===== config.mk =====
export PLATFORM = asap7
export DESIGN_NAME = uart_core_param
export DESIGN_NICKNAME = d
export VERILOG_FILES = /design/src/rtl/uart_pkg.sv /design/src/rtl/uart_bit_timer.sv /design/src/rtl/uart_core_param.sv
export SDC_FILE = /design/constraint.sdc
export NUM_CORES = 1
export LEC_CHECK = 0
export BUFFER_PORTS_ARGS = -buffer_cell BUFx2_ASAP7_75t_R
export CELL_PAD_IN_SITES_DETAIL_PLACEMENT = 2
export CELL_PAD_IN_SITES_GLOBAL_PLACEMENT = 2
export CORE_MARGIN = 1
export CORE_UTILIZATION = 40
export CORNER = BC
export CTS_CLUSTER_DIAMETER = 40
export CTS_CLUSTER_SIZE = 14
export DETAILED_ROUTE_END_ITERATION = 10
export PLACE_DENSITY_LB_ADDON = 0.1
export SLEW_MARGIN = 20
export SYNTH_ARGS = -nofsm -noshare
export SYNTH_HDL_FRONTEND = slang
export SYNTH_HIERARCHICAL = 1
export SYNTH_MINIMUM_KEEP_SIZE = 0
export SYNTH_SLANG_ARGS = --single-unit

===== constraint.sdc =====
# times in ps, capacitances in fF
create_clock -name clk -period 330 [get_ports clk]
set_input_delay 66 -clock clk [delete_from_list [all_inputs] [get_ports clk]]
set_output_delay 66 -clock clk [all_outputs]
set_load 0.5 [all_outputs]

===== src/rtl/uart_pkg.sv =====
// Shared types and helpers for the parametrised UART core: FSM state encoding,
// parity mode constants and a constant-function log2 used for counter widths.
package uart_pkg;

    typedef enum logic [2:0] {
        ST_IDLE,
        ST_START,
        ST_DATA,
        ST_PARITY,
        ST_STOP
    } uart_state_e;

    localparam int PAR_NONE = 0;
    localparam int PAR_ODD  = 1;
    localparam int PAR_EVEN = 2;

    function automatic int clog2(input int value);
        int result;
        result = 0;
        for (int i = 0; i < 31; i++) begin
            if ((1 << i) < value) begin
                result = i + 1;
            end
        end
        return result;
    endfunction

endpackage


===== src/rtl/uart_bit_timer.sv =====
// Bit-period down-counter: full or half-period load, auto-reloads on each tick
// while enabled so consecutive bits stay exactly CLK_DIV cycles apart.
module uart_bit_timer
    import uart_pkg::*;
#(
    parameter int CLK_DIV = 868
) (
    input  logic clk,
    input  logic rst_n,
    input  logic en,
    input  logic load,
    input  logic half_load,
    output logic tick
);

    localparam int CW = clog2(CLK_DIV);
    localparam logic [CW-1:0] FULL = CW'(CLK_DIV - 1);
    localparam logic [CW-1:0] HALF = CW'(CLK_DIV / 2 - 1);

    logic [CW-1:0] cnt_q, cnt_d;

    always_comb begin
        cnt_d = cnt_q;
        if (load) begin
            cnt_d = FULL;
        end else if (half_load) begin
            cnt_d = HALF;
        end else if (en) begin
            cnt_d = (cnt_q == '0) ? FULL : cnt_q - 1'b1;
        end
    end

    always_ff @(posedge clk) begin
        if (!rst_n) begin
            cnt_q <= '0;
        end else begin
            cnt_q <= cnt_d;
        end
    end

    assign tick = en && (cnt_q == '0);

endmodule


===== src/rtl/uart_core_param.sv =====
// Parametrised full-duplex UART engine with sticky frame/parity/overrun flags.
// Define UART_RX_FIFO_EN to replace the RX holding register with a FWFT FIFO.
module uart_core_param
    import uart_pkg::*;
#(
    parameter int CLK_DIV    = 868,
    parameter int DATA_W     = 8,
    parameter int PARITY     = 0,
    parameter int STOP_BITS  = 1,
    parameter int FIFO_DEPTH = 4
) (
    input  logic              clk,
    input  logic              rst_n,
    output logic              uart_tx,
    input  logic              uart_rx,
    input  logic [DATA_W-1:0] data_tx,
    output logic [DATA_W-1:0] data_rx,
    output logic              uart_valid,
    input  logic              uart_ready,
    output logic              uart_busy,
    input  logic              uart_begin,
    output logic              frame_err,
    output logic              parity_err,
    output logic              overrun_err,
    input  logic              err_clr
);

    localparam int IDX_W = clog2(DATA_W + 1);
    localparam logic [IDX_W-1:0] LAST_DATA = IDX_W'(DATA_W - 1);
    localparam logic [IDX_W-1:0] LAST_STOP = IDX_W'(STOP_BITS - 1);
    localparam bit HAS_PAR = (PARITY != PAR_NONE);

`ifndef SYNTHESIS
    initial begin
        if (CLK_DIV < 4) $error("uart_core_param: CLK_DIV must be >= 4");
        if (DATA_W < 5 || DATA_W > 9) $error("uart_core_param: DATA_W must be 5..9");
        if (PARITY < PAR_NONE || PARITY > PAR_EVEN) $error("uart_core_param: PARITY must be 0..2");
        if (STOP_BITS != 1 && STOP_BITS != 2) $error("uart_core_param: STOP_BITS must be 1 or 2");
        if (FIFO_DEPTH < 2 || (FIFO_DEPTH & (FIFO_DEPTH - 1)) != 0)
            $error("uart_core_param: FIFO_DEPTH must be a power of 2 >= 2");
    end
`endif

    function automatic logic par_of(input logic [DATA_W-1:0] d);
        return (PARITY == PAR_EVEN) ? ^d : ~^d;
    endfunction

    uart_state_e       tx_state_q, tx_state_d;
    logic [DATA_W-1:0] tx_shift_q, tx_shift_d;
    logic [IDX_W-1:0]  tx_idx_q, tx_idx_d;
    logic              tx_par_q, tx_par_d;
    logic              tx_q, tx_d;
    logic              busy_q, busy_d;
    logic              tx_load, tx_tick, tx_timer_en;

    uart_state_e       rx_state_q, rx_state_d;
    logic [DATA_W-1:0] rx_shift_q, rx_shift_d;
    logic [IDX_W-1:0]  rx_idx_q, rx_idx_d;
    logic              rx_sync1_q, rx_sync1_d, rx_sync2_q, rx_sync2_d;
    logic              rx_half_load, rx_tick, rx_timer_en, rx_done;
    logic              set_fe, set_pe, set_ov;
    logic              frame_err_q, frame_err_d;
    logic              parity_err_q, parity_err_d;
    logic              overrun_err_q, overrun_err_d;

    assign tx_timer_en = (tx_state_q != ST_IDLE);
    assign rx_timer_en = (rx_state_q != ST_IDLE);

    uart_bit_timer #(.CLK_DIV(CLK_DIV)) u_tx_timer (
        .clk       (clk),
        .rst_n     (rst_n),
        .en        (tx_timer_en),
        .load      (tx_load),
        .half_load (1'b0),
        .tick      (tx_tick)
    );

    uart_bit_timer #(.CLK_DIV(CLK_DIV)) u_rx_timer (
        .clk       (clk),
        .rst_n     (rst_n),
        .en        (rx_timer_en),
        .load      (1'b0),
        .half_load (rx_half_load),
        .tick      (rx_tick)
    );

    // The line level is decoded from the next state so uart_tx comes straight off a flop.
    always_comb begin
        tx_state_d = tx_state_q;
        tx_shift_d = tx_shift_q;
        tx_idx_d   = tx_idx_q;
        tx_par_d   = tx_par_q;
        tx_load    = 1'b0;
        case (tx_state_q)
            ST_IDLE: begin
                if (uart_begin) begin
                    tx_state_d = ST_START;
                    tx_shift_d = data_tx;
                    tx_par_d   = par_of(data_tx);
                    tx_load    = 1'b1;
                end
            end
            ST_START: begin
                if (tx_tick) begin
                    tx_state_d = ST_DATA;
                    tx_idx_d   = '0;
                end
            end
            ST_DATA: begin
                if (tx_tick) begin
                    tx_shift_d = tx_shift_q >> 1;
                    if (tx_idx_q == LAST_DATA) begin
                        tx_state_d = HAS_PAR ? ST_PARITY : ST_STOP;
                        tx_idx_d   = '0;
                    end else begin
                        tx_idx_d = tx_idx_q + 1'b1;
                    end
                end
            end
            ST_PARITY: begin
                if (tx_tick) tx_state_d = ST_STOP;
            end
            ST_STOP: begin
                if (tx_tick) begin
                    if (tx_idx_q == LAST_STOP) tx_state_d = ST_IDLE;
                    else tx_idx_d = tx_idx_q + 1'b1;
                end
            end
            default: tx_state_d = ST_IDLE;
        endcase
        busy_d = (tx_state_d != ST_IDLE);
        case (tx_state_d)
            ST_START:  tx_d = 1'b0;
            ST_DATA:   tx_d = tx_shift_d[0];
            ST_PARITY: tx_d = tx_par_d;
            default:   tx_d = 1'b1;
        endcase
    end

    // Sampling points sit mid-bit; after the stop sample we are back in IDLE half a bit early.
    always_comb begin
        rx_sync1_d   = uart_rx;
        rx_sync2_d   = rx_sync1_q;
        rx_state_d   = rx_state_q;
        rx_shift_d   = rx_shift_q;
        rx_idx_d     = rx_idx_q;
        rx_half_load = 1'b0;
        rx_done      = 1'b0;
        set_fe       = 1'b0;
        set_pe       = 1'b0;
        case (rx_state_q)
            ST_IDLE: begin
                if (!rx_sync2_q) begin
                    rx_state_d   = ST_START;
                    rx_half_load = 1'b1;
                end
            end
            ST_START: begin
                if (rx_tick) begin
                    if (rx_sync2_q) begin
                        rx_state_d = ST_IDLE;
                    end else begin
                        rx_state_d = ST_DATA;
                        rx_idx_d   = '0;
                    end
                end
            end
            ST_DATA: begin
                if (rx_tick) begin
                    rx_shift_d = {rx_sync2_q, rx_shift_q[DATA_W-1:1]};
                    if (rx_idx_q == LAST_DATA) begin
                        rx_state_d = HAS_PAR ? ST_PARITY : ST_STOP;
                    end else begin
                        rx_idx_d = rx_idx_q + 1'b1;
                    end
                end
            end
            ST_PARITY: begin
                if (rx_tick) begin
                    set_pe     = (rx_sync2_q != par_of(rx_shift_q));
                    rx_state_d = ST_STOP;
                end
            end
            ST_STOP: begin
                if (rx_tick) begin
                    set_fe     = !rx_sync2_q;
                    rx_done    = 1'b1;
                    rx_state_d = ST_IDLE;
                end
            end
            default: rx_state_d = ST_IDLE;
        endcase
    end

`ifdef UART_RX_FIFO_EN
    localparam int AW = clog2(FIFO_DEPTH);

    logic [DATA_W-1:0] fifo_mem_q [FIFO_DEPTH];
    logic [DATA_W-1:0] fifo_mem_d [FIFO_DEPTH];
    logic [AW:0]       wr_ptr_q, wr_ptr_d, rd_ptr_q, rd_ptr_d;
    logic              fifo_empty, fifo_full, fifo_push, fifo_pop;

    assign fifo_empty = (wr_ptr_q == rd_ptr_q);
    assign fifo_full  = (wr_ptr_q[AW] != rd_ptr_q[AW]) && (wr_ptr_q[AW-1:0] == rd_ptr_q[AW-1:0]);

    // A pop in the same cycle frees the slot, so a push into a full FIFO is legal then.
    always_comb begin
        fifo_mem_d = fifo_mem_q;
        wr_ptr_d   = wr_ptr_q;
        rd_ptr_d   = rd_ptr_q;
        fifo_pop   = !fifo_empty && uart_ready;
        fifo_push  = rx_done && (!fifo_full || fifo_pop);
        set_ov     = rx_done && fifo_full && !fifo_pop;
        if (fifo_push) begin
            fifo_mem_d[wr_ptr_q[AW-1:0]] = rx_shift_q;
            wr_ptr_d = wr_ptr_q + 1'b1;
        end
        if (fifo_pop) begin
            rd_ptr_d = rd_ptr_q + 1'b1;
        end
    end

    always_ff @(posedge clk) begin
        if (!rst_n) begin
            fifo_mem_q <= '{default: '0};
            wr_ptr_q   <= '0;
            rd_ptr_q   <= '0;
        end else begin
            fifo_mem_q <= fifo_mem_d;
            wr_ptr_q   <= wr_ptr_d;
            rd_ptr_q   <= rd_ptr_d;
        end
    end

    assign data_rx    = fifo_mem_q[rd_ptr_q[AW-1:0]];
    assign uart_valid = !fifo_empty;
`else
    logic [DATA_W-1:0] hold_data_q, hold_data_d;
    logic              hold_valid_q, hold_valid_d;

    always_comb begin
        hold_data_d  = hold_data_q;
        hold_valid_d = hold_valid_q;
        set_ov       = 1'b0;
        if (hold_valid_q && uart_ready) begin
            hold_valid_d = 1'b0;
        end
        if (rx_done) begin
            if (!hold_valid_q || uart_ready) begin
                hold_data_d  = rx_shift_q;
                hold_valid_d = 1'b1;
            end else begin
                set_ov = 1'b1;
            end
        end
    end

    always_ff @(posedge clk) begin
        if (!rst_n) begin
            hold_data_q  <= '0;
            hold_valid_q <= 1'b0;
        end else begin
            hold_data_q  <= hold_data_d;
            hold_valid_q <= hold_valid_d;
        end
    end

    assign data_rx    = hold_data_q;
    assign uart_valid = hold_valid_q;
`endif

    // Set beats clear when both land in the same cycle.
    always_comb begin
        frame_err_d   = err_clr ? 1'b0 : frame_err_q;
        parity_err_d  = err_clr ? 1'b0 : parity_err_q;
        overrun_err_d = err_clr ? 1'b0 : overrun_err_q;
        if (set_fe) frame_err_d = 1'b1;
        if (set_pe) parity_err_d = 1'b1;
        if (set_ov) overrun_err_d = 1'b1;
    end

    always_ff @(posedge clk) begin
        if (!rst_n) begin
            tx_state_q    <= ST_IDLE;
            tx_shift_q    <= '0;
            tx_idx_q      <= '0;
            tx_par_q      <= 1'b0;
            tx_q          <= 1'b1;
            busy_q        <= 1'b0;
            rx_sync1_q    <= 1'b1;
            rx_sync2_q    <= 1'b1;
            rx_state_q    <= ST_IDLE;
            rx_shift_q    <= '0;
            rx_idx_q      <= '0;
            frame_err_q   <= 1'b0;
            parity_err_q  <= 1'b0;
            overrun_err_q <= 1'b0;
        end else begin
            tx_state_q    <= tx_state_d;
            tx_shift_q    <= tx_shift_d;
            tx_idx_q      <= tx_idx_d;
            tx_par_q      <= tx_par_d;
            tx_q          <= tx_d;
            busy_q        <= busy_d;
            rx_sync1_q    <= rx_sync1_d;
            rx_sync2_q    <= rx_sync2_d;
            rx_state_q    <= rx_state_d;
            rx_shift_q    <= rx_shift_d;
            rx_idx_q      <= rx_idx_d;
            frame_err_q   <= frame_err_d;
            parity_err_q  <= parity_err_d;
            overrun_err_q <= overrun_err_d;
        end
    end

    assign uart_tx     = tx_q;
    assign uart_busy   = busy_q;
    assign frame_err   = frame_err_q;
    assign parity_err  = parity_err_q;
    assign overrun_err = overrun_err_q;

endmodule


===== asap7_excerpts/config.mk =====
# Some lines of asap7/config.mk
# A value set with ?= is a default, which the design's own settings replace.
export DONT_USE_CELLS          = *x1p*_ASAP7* *xp*_ASAP7*
export DONT_USE_CELLS          += SDF* ICG*
export MIN_ROUTING_LAYER       ?= M2
export MIN_CLK_ROUTING_LAYER   ?= M4
export MAX_ROUTING_LAYER       ?= M7

===== asap7_excerpts/tech.lef =====
# Some lines of asap7/lef/asap7_tech_1x_201209.lef
LAYER M1
  TYPE ROUTING ;
  DIRECTION VERTICAL ;
  PITCH 0.036 ;
  WIDTH 0.018 ;
END M1
LAYER M2
  TYPE ROUTING ;
  DIRECTION HORIZONTAL ;
  WIDTH 0.018 ;
  PITCH 0.045 0.036 ;
END M2
LAYER M3
  TYPE ROUTING ;
  DIRECTION VERTICAL ;
  PITCH 0.036 ;
  WIDTH 0.018 ;
END M3
LAYER M4
  TYPE ROUTING ;
  DIRECTION HORIZONTAL ;
  PITCH 0.048 ;
  WIDTH 0.024 ;
END M4
LAYER M5
  TYPE ROUTING ;
  DIRECTION VERTICAL ;
  PITCH 0.048 ;
  WIDTH 0.024 ;
END M5
LAYER M6
  TYPE ROUTING ;
  DIRECTION HORIZONTAL ;
  PITCH 0.064 ;
  WIDTH 0.032 ;
END M6
LAYER M7
  TYPE ROUTING ;
  DIRECTION VERTICAL ;
  PITCH 0.064 ;
  WIDTH 0.032 ;
  TYPE ROUTING ;
  DIRECTION VERTICAL ;
END M7
# Some lines of asap7/lef/asap7sc7p5t_28_R_1x_220121a.lef
SITE asap7sc7p5t
  CLASS CORE ;
  SIZE 0.054 BY 0.270 ;
END asap7sc7p5t

===== asap7_excerpts/setRC.tcl =====
# Some lines of asap7/setRC.tcl
# Resistance in kohm and capacitance in fF, per um of wire. Final timing uses extracted values instead.
set_layer_rc -layer M2 -resistance 4.62311E-02 -capacitance 1.84542E-01
set_layer_rc -layer M3 -resistance 3.63251E-02 -capacitance 1.53955E-01
set_layer_rc -layer M4 -resistance 2.03083E-02 -capacitance 1.89434E-01
set_layer_rc -layer M5 -resistance 1.93005E-02 -capacitance 1.71593E-01
set_layer_rc -layer M6 -resistance 1.18619E-02 -capacitance 1.76146E-01
set_layer_rc -layer M7 -resistance 1.25311E-02 -capacitance 1.47030E-01
set_wire_rc -signal -resistance 3.23151E-02 -capacitance 1.73323E-01
set_wire_rc -clock -resistance 5.13971E-02 -capacitance 1.44549E-01

===== asap7_excerpts/cells.lib =====
/* Parts of the Liberty data used for synthesis and timing (excerpt, values as in the source).
   Cells: for some kinds of gate, the type with the most instances after synthesis of the first run.
   Some cells of the worst setup path after synthesis of the first run are included. Delay tables
   are given for some arcs of that path. Of an arc's conditions, only those that set its delay on
   the path are kept. Further tables are examples, with their first few index points only. Units and
   nominal conditions, the same in each file, are given once. Everything else is left out. */
/* asap7/lib/NLDM/asap7sc7p5t_AO_RVT_FF_nldm_211120.lib.gz */
library (asap7sc7p5t_AO_RVT_FF_nldm_211120) {
  delay_model : table_lookup;
  capacitive_load_unit (1,ff);
  leakage_power_unit : "1pW";
  time_unit : "1ps";
  voltage_unit : "1V";
  input_threshold_pct_fall : 50;
  input_threshold_pct_rise : 50;
  nom_temperature : 0;
  nom_voltage : 0.77;
  output_threshold_pct_fall : 50;
  output_threshold_pct_rise : 50;
  slew_lower_threshold_pct_fall : 10;
  slew_lower_threshold_pct_rise : 10;
  slew_upper_threshold_pct_fall : 90;
  slew_upper_threshold_pct_rise : 90;
  operating_conditions (PVT_0P77V_0C) {
    process : 1;
    temperature : 0;
    voltage : 0.77;
  }
  lu_table_template (delay_template_7x7_x1) {
    variable_1 : input_net_transition;
    variable_2 : total_output_net_capacitance;
  }
  cell (AO221x1_ASAP7_75t_R) {
    area : 0.1458;
    pin (Y) {
      direction : output;
      function : "(A1 * A2) + (B1 * B2) + (C)";
      timing () {
        related_pin : "A2";
        timing_sense : positive_unate;
        timing_type : combinational;
        when : "(A1 * !B1 * !B2 * !C)";
        cell_rise (delay_template_7x7_x1) {
          index_1 ("5, 10, 20, 40, 80, 160, 320");
          index_2 ("0.72, 1.44, 2.88, 5.76, 11.52, 23.04, 46.08");
          values ( \
            "19.7361, 22.3034, 26.6844, 34.6413, 49.9359, 80.2095, 140.578", \
            "20.6938, 23.2567, 27.6454, 35.6109, 50.9069, 81.1734, 141.546", \
            "22.6326, 25.187, 29.551, 37.5137, 52.8013, 83.0645, 143.436", \
            "25.9427, 28.5417, 32.9635, 40.9549, 56.2665, 86.5448, 146.849", \
            "31.0109, 33.6694, 38.1876, 46.1997, 61.5823, 91.937, 152.306", \
            "38.1722, 40.9782, 45.5998, 53.6586, 69.0232, 99.4408, 159.813", \
            "47.968, 51.0539, 55.9154, 64.2237, 79.6462, 110.03, 170.536" \
          );
        }
      }
    }
    pin (A1) {
      direction : input;
      capacitance : 0.524398;
      rise_capacitance : 0.51688;
      fall_capacitance : 0.524398;
    }
    pin (A2) {
      direction : input;
      capacitance : 0.490212;
      rise_capacitance : 0.487368;
      fall_capacitance : 0.490212;
    }
    pin (B1) {
      direction : input;
      capacitance : 0.570435;
      rise_capacitance : 0.570421;
      fall_capacitance : 0.570435;
    }
    pin (B2) {
      direction : input;
      capacitance : 0.537586;
      rise_capacitance : 0.537586;
      fall_capacitance : 0.532511;
    }
    pin (C) {
      direction : input;
      capacitance : 0.534412;
      rise_capacitance : 0.526688;
      fall_capacitance : 0.534412;
    }
  }
}
/* asap7/lib/NLDM/asap7sc7p5t_INVBUF_RVT_FF_nldm_220122.lib.gz */
library (asap7sc7p5t_INVBUF_RVT_FF_nldm_211120) {
  lu_table_template (delay_template_7x7_x1) {
    variable_1 : input_net_transition;
    variable_2 : total_output_net_capacitance;
  }
  cell (BUFx2_ASAP7_75t_R) {
    area : 0.0729;
    pin (Y) {
      direction : output;
      function : "A";
      timing () {
        related_pin : "A";
        timing_sense : positive_unate;
        timing_type : combinational;
        cell_fall (delay_template_7x7_x1) {
          index_1 ("5, 10, 20, 40, 80, 160, 320");
          index_2 ("1.44, 2.88, 5.76, 11.52, 23.04, 46.08, 92.16");
          values ( \
            "13.3951, 15.6055, 19.421, 26.363, 39.8217, 66.6058, 120.096", \
            "15.033, 17.2451, 21.0313, 27.9712, 41.4448, 68.2199, 121.71", \
            "18.1586, 20.3794, 24.1683, 31.066, 44.5322, 71.325, 124.821", \
            "22.9131, 25.2633, 29.1814, 36.1697, 49.6531, 76.4239, 129.922", \
            "29.5341, 32.0679, 36.0939, 43.2757, 56.7233, 83.4518, 136.725", \
            "38.7051, 41.5085, 45.8997, 53.2235, 66.7106, 93.3994, 146.873", \
            "51.8613, 55.0698, 59.9474, 67.7138, 81.4166, 108.192, 161.789" \
          );
        }
      }
    }
    pin (A) {
      direction : input;
      capacitance : 0.577042;
      rise_capacitance : 0.577042;
      fall_capacitance : 0.576706;
    }
  }
  cell (INVx1_ASAP7_75t_R) {
    area : 0.04374;
    leakage_power () {
      value : 32.6162;
    }
    pin (Y) {
      direction : output;
      function : "!A";
    }
    pin (A) {
      direction : input;
      capacitance : 0.683716;
      rise_capacitance : 0.683678;
      fall_capacitance : 0.683716;
    }
  }
}
/* asap7/lib/NLDM/asap7sc7p5t_OA_RVT_FF_nldm_211120.lib.gz */
library (asap7sc7p5t_OA_RVT_FF_nldm_211120) {
  cell (OA211x2_ASAP7_75t_R) {
    area : 0.11664;
    leakage_power () {
      value : 109.87;
    }
    pin (Y) {
      direction : output;
      function : "(A1 * B * C) + (A2 * B * C)";
    }
    pin (A1) {
      direction : input;
      capacitance : 0.541166;
      rise_capacitance : 0.536639;
      fall_capacitance : 0.541166;
    }
    pin (A2) {
      direction : input;
      capacitance : 0.570419;
      rise_capacitance : 0.570067;
      fall_capacitance : 0.570419;
    }
    pin (B) {
      direction : input;
      capacitance : 0.437017;
      rise_capacitance : 0.437017;
      fall_capacitance : 0.430291;
    }
    pin (C) {
      direction : input;
      capacitance : 0.447261;
      rise_capacitance : 0.447261;
      fall_capacitance : 0.439142;
    }
  }
}
/* asap7/lib/NLDM/asap7sc7p5t_SIMPLE_RVT_FF_nldm_211120.lib.gz */
library (asap7sc7p5t_SIMPLE_RVT_FF_nldm_250407) {
  cell (NAND2x1_ASAP7_75t_R) {
    area : 0.08748;
    cell_leakage_power : 73.0228;
    leakage_power () {
      value : 73.0228;
    }
    pin (Y) {
      direction : output;
      function : "(!A) + (!B)";
    }
    pin (A) {
      direction : input;
      capacitance : 1.07898;
      rise_capacitance : 1.07898;
      fall_capacitance : 1.04531;
    }
    pin (B) {
      direction : input;
      capacitance : 1.08055;
      rise_capacitance : 1.07894;
      fall_capacitance : 1.08055;
    }
  }
}
/* asap7/lib/NLDM/asap7sc7p5t_SEQ_RVT_FF_nldm_220123.lib */
library (asap7sc7p5t_SEQ_RVT_FF_nldm_220123) {
  lu_table_template (delay_template_7x7) {
    variable_1 : input_net_transition;
    variable_2 : total_output_net_capacitance;
  }
  power_lut_template (passive_power_template_7x1) {
    variable_1 : input_transition_time;
  }
  cell (DFFHQNx1_ASAP7_75t_R) {
    area : 0.2916;
    leakage_power () {
      value : 150.698;
    }
    pin (QN) {
      direction : output;
      function : "IQN";
      timing () {
        related_pin : "CLK";
        timing_sense : non_unate;
        timing_type : rising_edge;
        cell_fall (delay_template_7x7) {
          index_1 ("5, 10, 20, 40, 80, 160, 320");
          index_2 ("0.72, 1.44, 2.88, 5.76, 11.52, 23.04, 46.08");
          values ( \
            "32.221, 35.789, 41.5655, 50.4255, 65.2031, 92.4605, 145.878", \
            "33.746, 37.3171, 43.095, 51.954, 66.7169, 93.9906, 147.409", \
            "36.461, 40.0331, 45.8049, 54.6668, 69.46, 96.7046, 150.123", \
            "40.3932, 43.9543, 49.7248, 58.5865, 73.3693, 100.627, 154.045", \
            "45.564, 49.1282, 54.8955, 63.7651, 78.5317, 105.809, 159.231", \
            "52.3004, 55.8437, 61.6145, 70.4879, 85.2735, 112.537, 165.966", \
            "60.604, 64.1543, 69.9242, 78.7897, 93.5819, 120.861, 174.31" \
          );
        }
      }
    }
    pin (CLK) {
      direction : input;
      capacitance : 0.52201;
      rise_capacitance : 0.517449;
      fall_capacitance : 0.52201;
      internal_power () {
        when : "(!D * !QN)";
        fall_power (passive_power_template_7x1) {
          index_1 ("5, 10, 20");
          values ( \
            "0.729938, 0.724046, 0.718802" \
          );
        }
      }
    }
    pin (D) {
      direction : input;
      capacitance : 0.62135;
      rise_capacitance : 0.62135;
      fall_capacitance : 0.619256;
    }
    ff (IQN,IQNN) {
      clocked_on : "CLK";
      next_state : "!D";
    }
  }
}

**After elaboration in Yosys (flattened, before gate mapping)**

Cells that the tools add are included.

- Register bits after elaboration: 67

- Add/subtract/negate cells: 4
- Equality and inequality tests: 27
- Mux-type cells: 58
- Bitwise operators: 1
- Reductions and logical operators: 32

Operators by type and width:

| kind | count |
|---|---|
| 2-to-1 mux 10 bit | 4 |
| 2-to-1 mux 3 bit | 13 |
| 2-to-1 mux 4 bit | 9 |
| case mux 3 bit (5 select lines) | 2 |
| inequality test 2 bit, second input constant | 13 |
| 2-to-1 mux 1 bit | 21 |
| zero test 10 bit | 2 |
| subtractor 10 x 1 -> 10 bit, second input constant | 2 |
| == test 3 x 2 -> 1 bit, second input constant | 6 |
| 2-to-1 mux 9 bit | 2 |
| 2-to-1 mux 8 bit | 2 |
| case mux 8 bit (2 select lines) | 1 |
| XNOR reduction 8 bit | 2 |
| nonzero test 2 bit | 7 |
| case mux 4 bit (3 select lines) | 1 |
| nonzero test 3 bit | 4 |
| AND reduction 5 bit | 2 |
| == test 3 x 1 -> 1 bit, second input constant | 3 |
| adder 4 x 1 -> 4 bit, second input constant | 2 |
| == test 4 x 3 -> 1 bit, second input constant | 2 |
| case mux 4 bit (2 select lines) | 1 |
| == test 3 bit, second input constant | 2 |
| zero test 3 bit | 2 |
| AND reduction 6 bit | 1 |
| other kinds (11) | 16 |

**Logic depth before layout (Yosys ltp)**

Gate-level depths: netlist of the first run.

- Depth after elaboration: 6
- Gate-level depth with buffers: 13
- Gate-level depth less buffers: 10

**Hierarchy**

The synthesis of the first run kept the hierarchy.

Modules (own cells, without submodules):

| module | instances | cells each | area each (µm²) |
|---|---|---|---|
| uart_core_param | 1 | 276 | 35.138 |
| uart_bit_timer | 2 | 60 | 8.325 |

**Worst setup path after synthesis of the first run**

No wires, ideal clock.

- Path kind: register to register
- Start point: register tx_state_q[0]
- End point: register tx_idx_q[2]
- Arrival time: 300.6 ps
- Required time: 314.9 ps
- Setup slack: 14.3 ps
- Stages on the path, launching flop included: 14
- Buffers on the path: 4
- Clock period less this slack: 315.7 ps
- Cells stage by stage: DFFHQNx1 > BUFx2 > AND3x1 > INVx1 > BUFx6f > AND3x4 > AND2x2 > AND3x1 > BUFx3 > AND3x4 > AO221x1 > BUFx6f > AND5x1 > OA31x2

- Word-level cells in the longest chain between the ends: 4

Ends and longest elaborated chain:

| item | RTL line | RTL |
|---|---|---|
| from (decl) | uart_core_param.sv:48 | `uart_state_e tx_state_q, tx_state_d;` |
| from (signal assigned) | uart_core_param.sv:299 | `tx_state_q <= tx_state_d;` |
| nonzero test 3 bit * | uart_core_param.sv:66 | `assign tx_timer_en = (tx_state_q != ST_IDLE);` |
| net tx_timer_en | uart_core_param.sv:54 | `logic tx_load, tx_tick, tx_timer_en;` |
| logical AND 1 bit * | uart_bit_timer.sv:41 | `assign tick = en && (cnt_q == '0);` |
| net tx_tick | uart_core_param.sv:54 |  |
| inequality test 2 bit (no line) | n/a |  |
| AND reduction 5 bit (no line) * | n/a |  |
| to (signal assigned) | uart_core_param.sv:301 | `tx_idx_q <= tx_idx_d;` |
| to (decl) | uart_core_param.sv:50 | `logic [IDX_W-1:0] tx_idx_q, tx_idx_d;` |

The timed path passes the listed nets; every way through them passes the cells marked *.
A chain may end at the register's enable or synchronous reset.

**Final worst setup path of the first run**

- Start point: register rx_state_q[1]
- End point: register hold_data_q[4], in the netlist data_rx[4]

- Word-level cells in the longest chain between the ends: 5

Ends and longest elaborated chain:

| item | RTL line | RTL |
|---|---|---|
| from (decl) | uart_core_param.sv:56 | `uart_state_e rx_state_q, rx_state_d;` |
| from (signal assigned) | uart_core_param.sv:307 | `rx_state_q <= rx_state_d;` |
| nonzero test 3 bit | uart_core_param.sv:67 | `assign rx_timer_en = (rx_state_q != ST_IDLE);` |
| net rx_timer_en | uart_core_param.sv:60 | `logic rx_half_load, rx_tick, rx_timer_en, rx_done;` |
| logical AND 1 bit | uart_bit_timer.sv:41 |  |
| net rx_tick | uart_core_param.sv:60 |  |
| 2-to-1 mux 1 bit | uart_core_param.sv:185 | `if (rx_tick) begin` |
| 2-to-1 mux 1 bit | uart_core_param.sv:151 | `case (rx_state_q)` |
| AND reduction 2 bit (no line) | n/a |  |
| to (signal assigned) | uart_core_param.sv:263 | `hold_data_q <= hold_data_d;` |
| to (decl) | uart_core_param.sv:238 | `logic [DATA_W-1:0] hold_data_q, hold_data_d;` |

The timed path passes the listed nets, and every way through them passes these cells.

**Cells and area after synthesis of the first run, for the excerpt's cell types**

Instances and area:

| cell type | count | area (µm²) |
|---|---|---|
| DFFHQNx1 | 67 | 19.537 |
| INVx1 | 54 | 2.362 |
| NAND2x1 | 31 | 2.712 |
| OA211x2 | 26 | 3.033 |
| BUFx2 | 10 | 0.729 |
| AO221x1 | 1 | 0.146 |
| types not in the excerpt (31) | 207 | 23.270 |
| total | 396 | 51.788 |

**Cell delays on the worst setup path before layout of the first run**

No wires, ideal clock.

- Path kind: register to register
- Launch clock arrival: 0.0 ps

Arcs:

| cell type | pins | transitions | input slew (ps) | fanout | load (fF) | cell delay (ps) |
|---|---|---|---|---|---|---|
| DFFHQNx1 | CLK to QN | rise to fall | 0.0 | 7 | 4.18 | 44.0 |
| BUFx2 | A to Y | fall to fall | 30.8 | 10 | 5.92 | 27.1 |
| AND3x1 | A to Y | fall to fall | 18.2 | 2 | 1.20 | 15.2 |
| INVx1 | A to Y | fall to rise | 8.5 | 1 | 1.33 | 8.0 |
| BUFx6f | A to Y | rise to rise | 10.4 | 8 | 7.56 | 15.5 |
| AND3x4 | A to Y | rise to rise | 11.0 | 5 | 4.07 | 21.8 |
| AND2x2 | B to Y | rise to rise | 12.8 | 3 | 2.75 | 19.0 |
| AND3x1 | C to Y | rise to rise | 12.4 | 1 | 0.69 | 18.0 |
| BUFx3 | A to Y | rise to rise | 9.2 | 8 | 6.89 | 18.5 |
| AND3x4 | C to Y | rise to rise | 16.9 | 8 | 4.04 | 23.8 |
| AO221x1 | A2 to Y | rise to rise | 12.3 | 1 | 1.33 | 23.3 |
| BUFx6f | A to Y | rise to rise | 13.6 | 7 | 6.45 | 15.7 |
| AND5x1 | E to Y | rise to rise | 9.9 | 1 | 1.16 | 31.2 |
| OA31x2 | A3 to Y | rise to rise | 15.3 | 1 | 0.62 | 19.6 |

- Arrival time: 300.6 ps
- Required time: 314.9 ps
- Setup slack: 14.3 ps

==> metrics.txt, run 1 <==
status=complete, no violations; final hold vios=0; Die H=13.4 um; Final setup violation count=0; post-layout minimum cycle time=between 200 and 300 ps; Clock Skews=~2.6 ps; post-synthesis cell type with the largest combined area=DFFHQNx1_ASAP7_75t_R; Critical Path Sink Type=flip-flop; count of mapped cells out of synthesis=396; TritonCTS clock tree=built; global router's overall resource usage=under 10%; routability-driven placement congestion ratio=between 0.5 and 0.6; slowest cell on the critical path=OR5x1_ASAP7_75t_R; number of vias per cell after detailed routing=roughly 6.7; largest net degree at the start of global routing=35; CTS hold repair buffers=0; most instantiated cells after synthesis=67 x DFFHQNx1_ASAP7_75t_R, 54 x INVx1_ASAP7_75t_R, 31 x NAND2x1_ASAP7_75t_R; TritonCTS buffer count=9; most repeated cell in the gate-level netlist after synthesis=DFFHQNx1_ASAP7_75t_R; I/O Pins=28; core area=roughly 130 um^2; startpoint class of the critical path=flip-flop; Slew @ Worst Pin=about 99 ps; placed wire-length estimate=a little under 700 um; Peak VDD IR=about 2300 uV; unrepaired setup endpoints after global routing=false; post-synth top area share=37.7%; Main synth FF type=DFFHQNx1_ASAP7_75t_R; fraction of layout instances using a drive strength above 1=37.4%; number of clock sinks seen by CTS=67; data required time of the worst path=roughly 370 ps; Cell Area, Synth=~52 um^2; Buffers on Ports=27; worst skew pair latency=~46 ps; Distinct cells, synth=37; clock transition at the registers of the reported paths=16 ps; number of antenna repair diodes=0; #FFs+latches synth=67; Area after DPL=55.2 um^2; number of buffers between clock root and the deepest sink=2; final core area utilization=a little under half; share of flip-flops with an asynchronous set or reset=0%; global-route wire length before repair=~1.6 mm; DRC=0; setup TNS=0 ps; CTS H-Tree Depth=3; Post-CTS Repair Setup Buffers=0; part of the Yosys area used for sequential elements=37.7%; Sequential Area=approximately 20 um^2; Area growth, synth to finish=9.54%; number of routed nets with antenna violations=0; Synth Area per Inst=between 0.1 and 0.15 um^2; horizontal die dimension=about 13 um; violation count after the first detailed-routing iteration=89; Setup CP Type=flip-flop to flip-flop; class of the tightest hold or removal check=flip-flop to flip-flop; global route total overflow=0; Final Hold Slack=between 30 and 40 ps; Yosys warning count=34; Worst Path Max Fanout=16; number of max-cap violations=0; ranking of synthesized cells by area=DFFHQNx1_ASAP7_75t_R 38%, OA211x2_ASAP7_75t_R 5.9%, XNOR2x2_ASAP7_75t_R 5.6%; via count of the first global-routing pass=between 3k and 4k; critical path arrival=335 ps; cell at the root of the clock tree=BUFx4_ASAP7_75t_R; number of cells upsized or downsized after cts=0; wire length per cell=1.83 um; cells along the critical path=AND3x1 > INVx1 > AND3x4 > AND2x2 > AND3x1 > INVx1 > OR5x1 > NAND2x1 > OA211x2; overall via count from detail_route=about 3.4k; highest cell delay on the worst timing path=roughly 73 ps; tightest slew margin relative to the limit=approximately 69%; power density normalized to cell area=11200 nW/um^2; maximum operating frequency=3380 MHz; Design Area, Final=56.7 um^2; static power due to leakage=37.0 nW; effective utilization at floorplan=between 40% and 50%; Total Nets Final=roughly 440; portion of the clock cycle consumed by the worst path in the final layout=approximately nine tenths; total routed wirelength=about 940 um; fin. max-slew vios=0; row cnt=41; Multi-input gate area=27.8 um^2; count of TritonRoute iterations in the first routing pass=3; fill cell instance count of the final layout=805; die area=approximately 180 um^2
## through the flow
stage                     cells  setup slack (ps)  power [W]
after floorplan             403              14.3   0.000425
after global placement      499              35.9   0.000437
after CTS                   515              33.7   0.000641
after global routing        515              21.4   0.000654
after detailed placement    499              31.2   0.000437
final                       515              33.9   0.000635
## cell families (layout without fill, tap and decap cells)
kind of cell / after synthesis / count (layout) / synth area share [%]
AND/OR/NAND/NOR: 128 / 128 / 24.3
AO/OA/AOI/OAI: 100 / 100 / 21.8
buffers and inverters: 76 / 106 / 8.56
flip-flops: 67 / 67 / 37.7
XOR/XNOR: 24 / 24 / 7.52
other: 1 / 8 / 0.0845
## path summary, 6_finish.rpt
| check | from | end | slack [ps] | cells past startpoint |
|---|---|---|---|---|
| worst max-delay path | rx_state_q[1] | data_rx[4] | 34 | 9 |
| worst min-delay path | rx_sync1_q | rx_sync2_q | 31 | 1 |
| worst max register to register | rx_state_q[1] | data_rx[4] | 34 | 9 |
| worst min register to register | rx_sync1_q | rx_sync2_q | 31 | 1 |
## per-layer routing
metal / wire (um) / track usage, % / up-vias
M5: 22 / 2.45 / 0
M2: 426 / 16.0 / 1922
M7: 0 / 0 / -
M6: 0 / 0 / 0
M1: - / - / 1419
M3: 451 / 13.2 / 81
M4: 42 / 2.10 / 20
## cells in the final DEF, fill, tap and decap left out, drive strengths merged
cell    Yosys  layout
AND5        5       5
AO31        2       2
BUF        21      50
XNOR2      21      21
NAND3       4       4
AND3       25      25
NOR2        9       9
AOI21      11      11
AO32        9       9
OA31        1       1
AO221       1       1
DFFHQN     67      67
OAI21       3       3
AND4       16      16
NAND2      31      31
AO22        4       4
OR5         5       5
OR2         3       3
OA21       25      25
OR4         2       2
OA211      26      26
AOI211      1       1
INV        55      56
TIELO       1       8
NOR3        1       1
XOR2        3       3
AND2       23      23
OR3         4       4
AO21       17      17
## report_power, final
group	leakage [nW]	switching, W	internal (W)
clock	1.13	0.000109	0.0000997
sequential	10.8	0.0000129	0.000319
combinational	25.0	0.0000423	0.0000526
total	37.0	0.000164	0.000471
## layout make-up
type                       count  area share [%]
clock buffer                  15            2.62
clock inverter                 1           0.129
inverter                      55            4.32
multi-input combinational    252            49.0
sequential                    67            34.4
tap                           82            4.21
tie                            8           0.617
timing repair buffer          35            4.70
## critical path: cells and delay by family, from the launching register on
kind	cells	cell delay, ps
and+or+nand+nor	6	186
DFF	1	49
AOI/OAI and AO/OA	1	21
buffers and inverters	2	27
## registers in the layout, indices dropped and copies added (netlist names), 3 cells and up
| name | flops |
|---|---|
| u_tx_timer/cnt_q | 10 |
| rx_shift_q | 8 |
| tx_state_q | 3 |
| rx_state_q | 3 |
| rx_idx_q | 4 |
| u_rx_timer/cnt_q | 10 |
| tx_shift_q | 8 |
| tx_idx_q | 4 |
| data_rx | 8 |
Note: power is estimated with default switching activity, not from simulation.
==> run 2: changes to the inputs <==
--- a/config.mk
+++ b/config.mk
@@ -15,6 +15,7 @@
 export CTS_CLUSTER_SIZE = 14
 export DETAILED_ROUTE_END_ITERATION = 10
 export PLACE_DENSITY_LB_ADDON = 0.1
+export REMOVE_ABC_BUFFERS = 1
 export SLEW_MARGIN = 20
 export SYNTH_ARGS = -nofsm -noshare
 export SYNTH_HDL_FRONTEND = slang
==> metrics.txt, run 2 (same netlist as run 1, synthesis figures left out) <==
tightest slew margin relative to the limit=70.7%; portion of the clock cycle consumed by the worst path in the final layout=85.7%; Clk network pwr share=33.8%; setup TNS=0 ps; final hold vios=0; maximum operating frequency=~3500 MHz; cells along the critical path=AND3x1 > INVx1 > AND3x4 > AND2x2 > AND3x1 > AND3x4 > AO221x1 > AND5x1 > OA31x2; Comb power frac=between 10% and 20%; CTS hold repair buffers=0; via count of the first global-routing pass=about 3.5k; number of clock sinks seen by CTS=67; slowest cell on the critical path=AO221x1_ASAP7_75t_R; Area after DPL=55.3 um^2; largest net degree at the start of global routing=29; global-route wire length before repair=about 1.6 mm; Final Hold Slack=roughly 30 ps; fin. max-slew vios=0; CTS H-Tree Depth=3; unrepaired setup endpoints after global routing=false; fraction of layout instances using a drive strength above 1=between 30% and 40%; DRC=0; class of the tightest hold or removal check=flip-flop to flip-flop; cell at the root of the clock tree=BUFx4_ASAP7_75t_R; row cnt=41; number of buffers between clock root and the deepest sink=2; overall via count from detail_route=between 3k and 4k; number of routed nets with antenna violations=0; count of TritonRoute iterations in the first routing pass=2; TritonCTS buffer count=9; TritonCTS clock tree=built; registers with the most flip-flops=u_rx_timer/cnt_q x10, u_tx_timer/cnt_q x10; Buffers on Ports=27; global router's overall resource usage=7.05%; most common cell after layout, fill and taps aside=DFFHQNx1_ASAP7_75t_R; number of cells on the worst hold path=1; Slew @ Worst Pin=93.9 ps; logic depth of the worst register-to-register path=9; I/O Pins=28; die area=around 180 um^2; worst skew pair latency=47 ps; horizontal die dimension=13.4 um; routability-driven placement congestion ratio=0.502; switching part of the total power=approximately a quarter; Total Nets Final=around 440; Area growth, synth to finish=9.91%; violation count after the first detailed-routing iteration=122; Setup CP Type=flip-flop to flip-flop; number of antenna repair diodes=0; Design Area, Final=between 50 and 60 um^2; status=complete, no violations; Clock Skews=about 2.8 ps; total routed wirelength=about 950 um; placed wire-length estimate=roughly 700 um; Worst Path Max Fanout=8; power density normalized to cell area=11300 nW/um^2; Peak VDD IR=between 2000 and 3000 uV; number of max-cap violations=0; static power due to leakage=~37 nW; critical path arrival=around 320 ps; highest cell delay on the worst timing path=~40 ps; startpoint class of the critical path=flip-flop; design internal power=slightly below 0.0005 W; leading cell types in the layout, fill and taps excluded=67 x DFFHQNx1_ASAP7_75t_R, 54 x INVx1_ASAP7_75t_R, 31 x NAND2x1_ASAP7_75t_R; data required time of the worst path=369 ps; post-layout minimum cycle time=roughly 280 ps; Die H=13.4 um; effective utilization at floorplan=approximately two fifths; Critical Path Sink Type=flip-flop; global route total overflow=0; clock transition at the registers of the reported paths=around 16 ps; number of cells upsized or downsized after cts=0; number of vias per cell after detailed routing=between 6 and 7; core area=between 100 and 150 um^2; Post-CTS Repair Setup Buffers=0; Final setup violation count=0; wire length per cell=1.85 um; power share of the sequential group=approximately half; net load switching power=0.000165 W
-- run 2: worst paths after layout --
check | start | endpoint | slack [ps]
worst max-delay path | tx_state_q[2] | tx_idx_q[2] | 47
worst min-delay path | rx_sync1_q | rx_sync2_q | 30
worst max register to register | tx_state_q[2] | tx_idx_q[2] | 47
worst min register to register | rx_sync1_q | rx_sync2_q | 30
-- run 2: cell type report --
type / count / area (um^2)
inverters: 55 / 2.45
repair buffers: 36 / 2.81
tie cells: 8 / 0.350
flip-flops and latches: 67 / 19.5
multi-input cells: 252 / 27.8
clock buffers: 14 / 1.53
clock inverters: 1 / 0.0729
fillers: 830 / 68.6
well taps: 82 / 2.39
-- run 2: metrics by stage --
| step | instances | worst slack [ps] | utilization [%] | total power (W) |
|---|---|---|---|---|
| global placement | 500 | 49.5 | 44.1 | 0.000437 |
| detailed placement | 500 | 43.9 | 44.1 | 0.000438 |
| CTS | 515 | 47.4 | 45.3 | 0.000651 |
| finish | 515 | 47.2 | 45.3 | 0.000646 |
| floorplan | 382 | 8.57 | - | 0.000418 |
| global route | 515 | 37.4 | 45.3 | 0.000665 |
-- run 2: power by group through the flow --
| stage | sequential (W) | clock (W) | combinational (W) |
|---|---|---|---|
| after floorplan | 0.000342 | 0 | 0.0000758 |
| after global placement | 0.000342 | 0 | 0.0000953 |
| after detailed placement | 0.000342 | 0 | 0.0000956 |
| after CTS | 0.000332 | 0.000223 | 0.0000961 |
| after global routing | 0.000332 | 0.000232 | 0.000101 |
| final | 0.000332 | 0.000218 | 0.0000957 |
-- run 2: worst max-delay path: cells and delay by family, from the launching register on --
kind / cells / cell delay (ps)
compound gates: 2 / 60
buf+inv: 1 / 10
flops: 1 / 39
simple gates: 6 / 163
-- run 2: metal layers --
metal	GRT usage [%]	routed length, um	vias to the layer above
M7	0	0	-
M6	0	0	0
M5	2.70	24	0
M4	2.03	44	26
M3	13.5	461	101
M2	16.3	423	1909
M1	-	-	1421
==> run 3: changes to the inputs <==
--- a/config.mk
+++ b/config.mk
@@ -19,6 +19,4 @@
 export SLEW_MARGIN = 20
 export SYNTH_ARGS = -nofsm -noshare
 export SYNTH_HDL_FRONTEND = slang
-export SYNTH_HIERARCHICAL = 1
-export SYNTH_MINIMUM_KEEP_SIZE = 0
 export SYNTH_SLANG_ARGS = --single-unit
==> metrics.txt, run 3 <==
total routed wirelength=about 1.0 mm; part of the Yosys area used for sequential elements=a little under two fifths; overall via count from detail_route=~3.5k; data required time of the worst path=around 380 ps; count of placed standard cells in the final layout, fillers left out=512; cells along the critical path=INVx1 > AND3x1 > AO32x1 > NOR3x1 > AO221x2; Total Nets Final=~440; status=complete, no violations; TritonCTS buffer count=9; end of the worst hold path=rx_sync2_q; CTS H-Tree Depth=3; setup TNS=0 ps; Setup CP Type=flip-flop to flip-flop; Distinct cells, synth=36; global route total overflow=0; core area=roughly 130 um^2; post-synthesis cell type with the largest combined area=DFFHQNx1_ASAP7_75t_R; power density normalized to cell area=13000 nW/um^2; global router's overall resource usage=approximately 7.3%; Slew @ Worst Pin=122 ps; via count of the first global-routing pass=3614; violation count after the first detailed-routing iteration=64; Power, Total=between 0.0007 and 0.0008 W; Area after DPL=54.9 um^2; #FFs+latches synth=67; horizontal die dimension=between 10 and 15 um; static power due to leakage=around 36 nW; Post-CTS Repair Setup Buffers=0; most common cell after layout, fill and taps aside=DFFHQNx1_ASAP7_75t_R; Cell Area, Synth=about 53 um^2; final hold vios=0; Worst R2R Setup Slack=97 ps; startpoint of the most critical register-to-register path=rx_state_q[1]; Die H=approximately 13 um; post-layout minimum cycle time=between 200 and 250 ps; registers with the most flip-flops=u_rx_timer.cnt_q x10, u_tx_timer.cnt_q x10; effective utilization at floorplan=40.7%; Yosys warning count=1; number of max-cap violations=0; endpoint of the worst-slack reg-to-reg timing path=rx_idx_q[2]; logic depth of the worst register-to-register path=5; slowest cell on the critical path=AND3x1_ASAP7_75t_R; global-route wire length before repair=roughly 1.7 mm; Synth Area per Inst=between 0.1 and 0.15 um^2; number of routed nets with antenna violations=0; critical path's top delay family=simple AND/OR/NAND/NOR gates; Critical Path Sink Type=flip-flop; Final setup violation count=0; Design Area, Final=around 57 um^2; Peak VDD IR=around 3300 uV; maximum operating frequency=4300 MHz; count of mapped cells out of synthesis=408; die area=about 180 um^2; class of the tightest hold or removal check=flip-flop to flip-flop; unrepaired setup endpoints after global routing=false; TritonCTS clock tree=built; Area growth, synth to finish=8.24%; number of cells upsized or downsized after cts=0; sum of buffers and inverters on the critical path=1; wire length per cell=~2 um; I/O Pins=28; cell at the root of the clock tree=BUFx4_ASAP7_75t_R; number of antenna repair diodes=0; Main synth FF type=DFFHQNx1_ASAP7_75t_R; hold path startpoint=rx_sync1_q; fill cell instance count of the final layout=between 800 and 900; number of cells on the worst hold path=1; row cnt=42; critical path arrival=278 ps; most repeated cell in the gate-level netlist after synthesis=DFFHQNx1_ASAP7_75t_R; worst skew pair latency=roughly 47 ps; number of vias per cell after detailed routing=6.93; portion of the clock cycle consumed by the worst path in the final layout=between 70% and 80%; number of buffers between clock root and the deepest sink=2; post-synth top area share=about 37%; largest net degree at the start of global routing=48; tightest slew margin relative to the limit=61.9%; fraction of layout instances using a drive strength above 1=around a third; fin. max-slew vios=0; placed cell count=496; highest cell delay on the worst timing path=57 ps; placed wire-length estimate=729 um; routability-driven placement congestion ratio=0.513; number of clock sinks seen by CTS=67; clock transition at the registers of the reported paths=approximately 17 ps; ranking of synthesized cells by area=DFFHQNx1_ASAP7_75t_R 37%, OA211x2_ASAP7_75t_R 6.2%, AO21x1_ASAP7_75t_R 5.2%; CTS hold repair buffers=0; Clock Skews=~2.6 ps; startpoint class of the critical path=flip-flop; Buffers on Ports=27; leading cell types in the layout, fill and taps excluded=67 x DFFHQNx1_ASAP7_75t_R, 53 x INVx1_ASAP7_75t_R, 31 x NAND2x1_ASAP7_75t_R, 31 x AO21x1_ASAP7_75t_R, 28 x OA211x2_ASAP7_75t_R; Final Hold Slack=just over 30 ps; most instantiated cells after synthesis=67 x DFFHQNx1_ASAP7_75t_R, 53 x INVx1_ASAP7_75t_R, 31 x AO21x1_ASAP7_75t_R, 31 x NAND2x1_ASAP7_75t_R, 28 x OA211x2_ASAP7_75t_R; DRC=0; Worst Path Max Fanout=17; count of TritonRoute iterations in the first routing pass=6; share of flip-flops with an asynchronous set or reset=0%
run 3: cell types whose count changed after synthesis, moves of 3 or more:
cell	previous run	this run
AO21x1_ASAP7_75t_R	17	31
AO32x1_ASAP7_75t_R	9	4
OR3x1_ASAP7_75t_R	3	10
XNOR2x1_ASAP7_75t_R	3	0
OA21x2_ASAP7_75t_R	25	21
NOR2x1_ASAP7_75t_R	8	15
OR5x1_ASAP7_75t_R	5	2
AND3x4_ASAP7_75t_R	3	0
AND2x2_ASAP7_75t_R	23	14
OAI22x1_ASAP7_75t_R	0	5
NOR3x1_ASAP7_75t_R	1	4
run 3: layer usage:
| layer | vias up | wire (um) | global-route usage, % |
|---|---|---|---|
| M1 | 1450 | - | - |
| M2 | 1989 | 410 | 15.1 |
| M3 | 78 | 537 | 15.7 |
| M4 | 31 | 34 | 1.71 |
| M5 | 0 | 30 | 2.74 |
| M6 | 0 | 0 | 0 |
| M7 | - | 0 | 0 |
run 3: power by group:
| part | leakage (nW) | switching [W] | internal [W] |
|---|---|---|---|
| clock | 1.64 | 0.000115 | 0.000143 |
| sequential | 10.9 | 0.0000197 | 0.000326 |
| combinational | 23.9 | 0.0000662 | 0.0000679 |
run 3: worst max path at each step:
stage	endpoint	start	cells past startpoint	slack, ps
finish	rx_idx_q[2]	rx_state_q[1]	5	97
global route	rx_idx_q[2]	rx_state_q[1]	5	87
CTS	rx_idx_q[2]	rx_state_q[1]	5	97
detailed placement	u_tx_timer.cnt_q[4]	rst_n	5	92
global placement	u_tx_timer.cnt_q[4]	rst_n	5	93
floorplan	rx_idx_q[2]	rx_state_q[1]	5	114
run 3: cell type report:
class	instances	area [um^2]	share of cell area [%]
Clock buffer	14	1.85	3.25
Clock inverter	2	0.146	0.256
Inverter	54	2.38	4.18
Multi-Input combinational cell	263	28.5	50.1
Sequential cell	67	19.5	34.3
Tap cell	84	2.45	4.31
Timing Repair Buffer	28	2.06	3.61
run 3: metrics by stage:
stage          setup WS (ps)  util, %
2_1_floorplan            114        -
3_3_place_gp            92.9     42.5
3_5_place_dp            92.0     42.5
4_1_cts                 97.4     44.0
5_1_grt                 87.1     44.0
6_report                97.5     44.0
run 3: cells by family (layout without fill, tap and decap cells):
family | count (synthesis) | count (layout) | synth area share, %
AO/OA/AOI/OAI | 109 | 109 | 22.6
XOR/XNOR | 20 | 20 | 6.10
flip-flops | 67 | 67 | 37.2
buffers and inverters | 78 | 98 | 8.65
AND/OR/NAND/NOR | 134 | 134 | 25.5
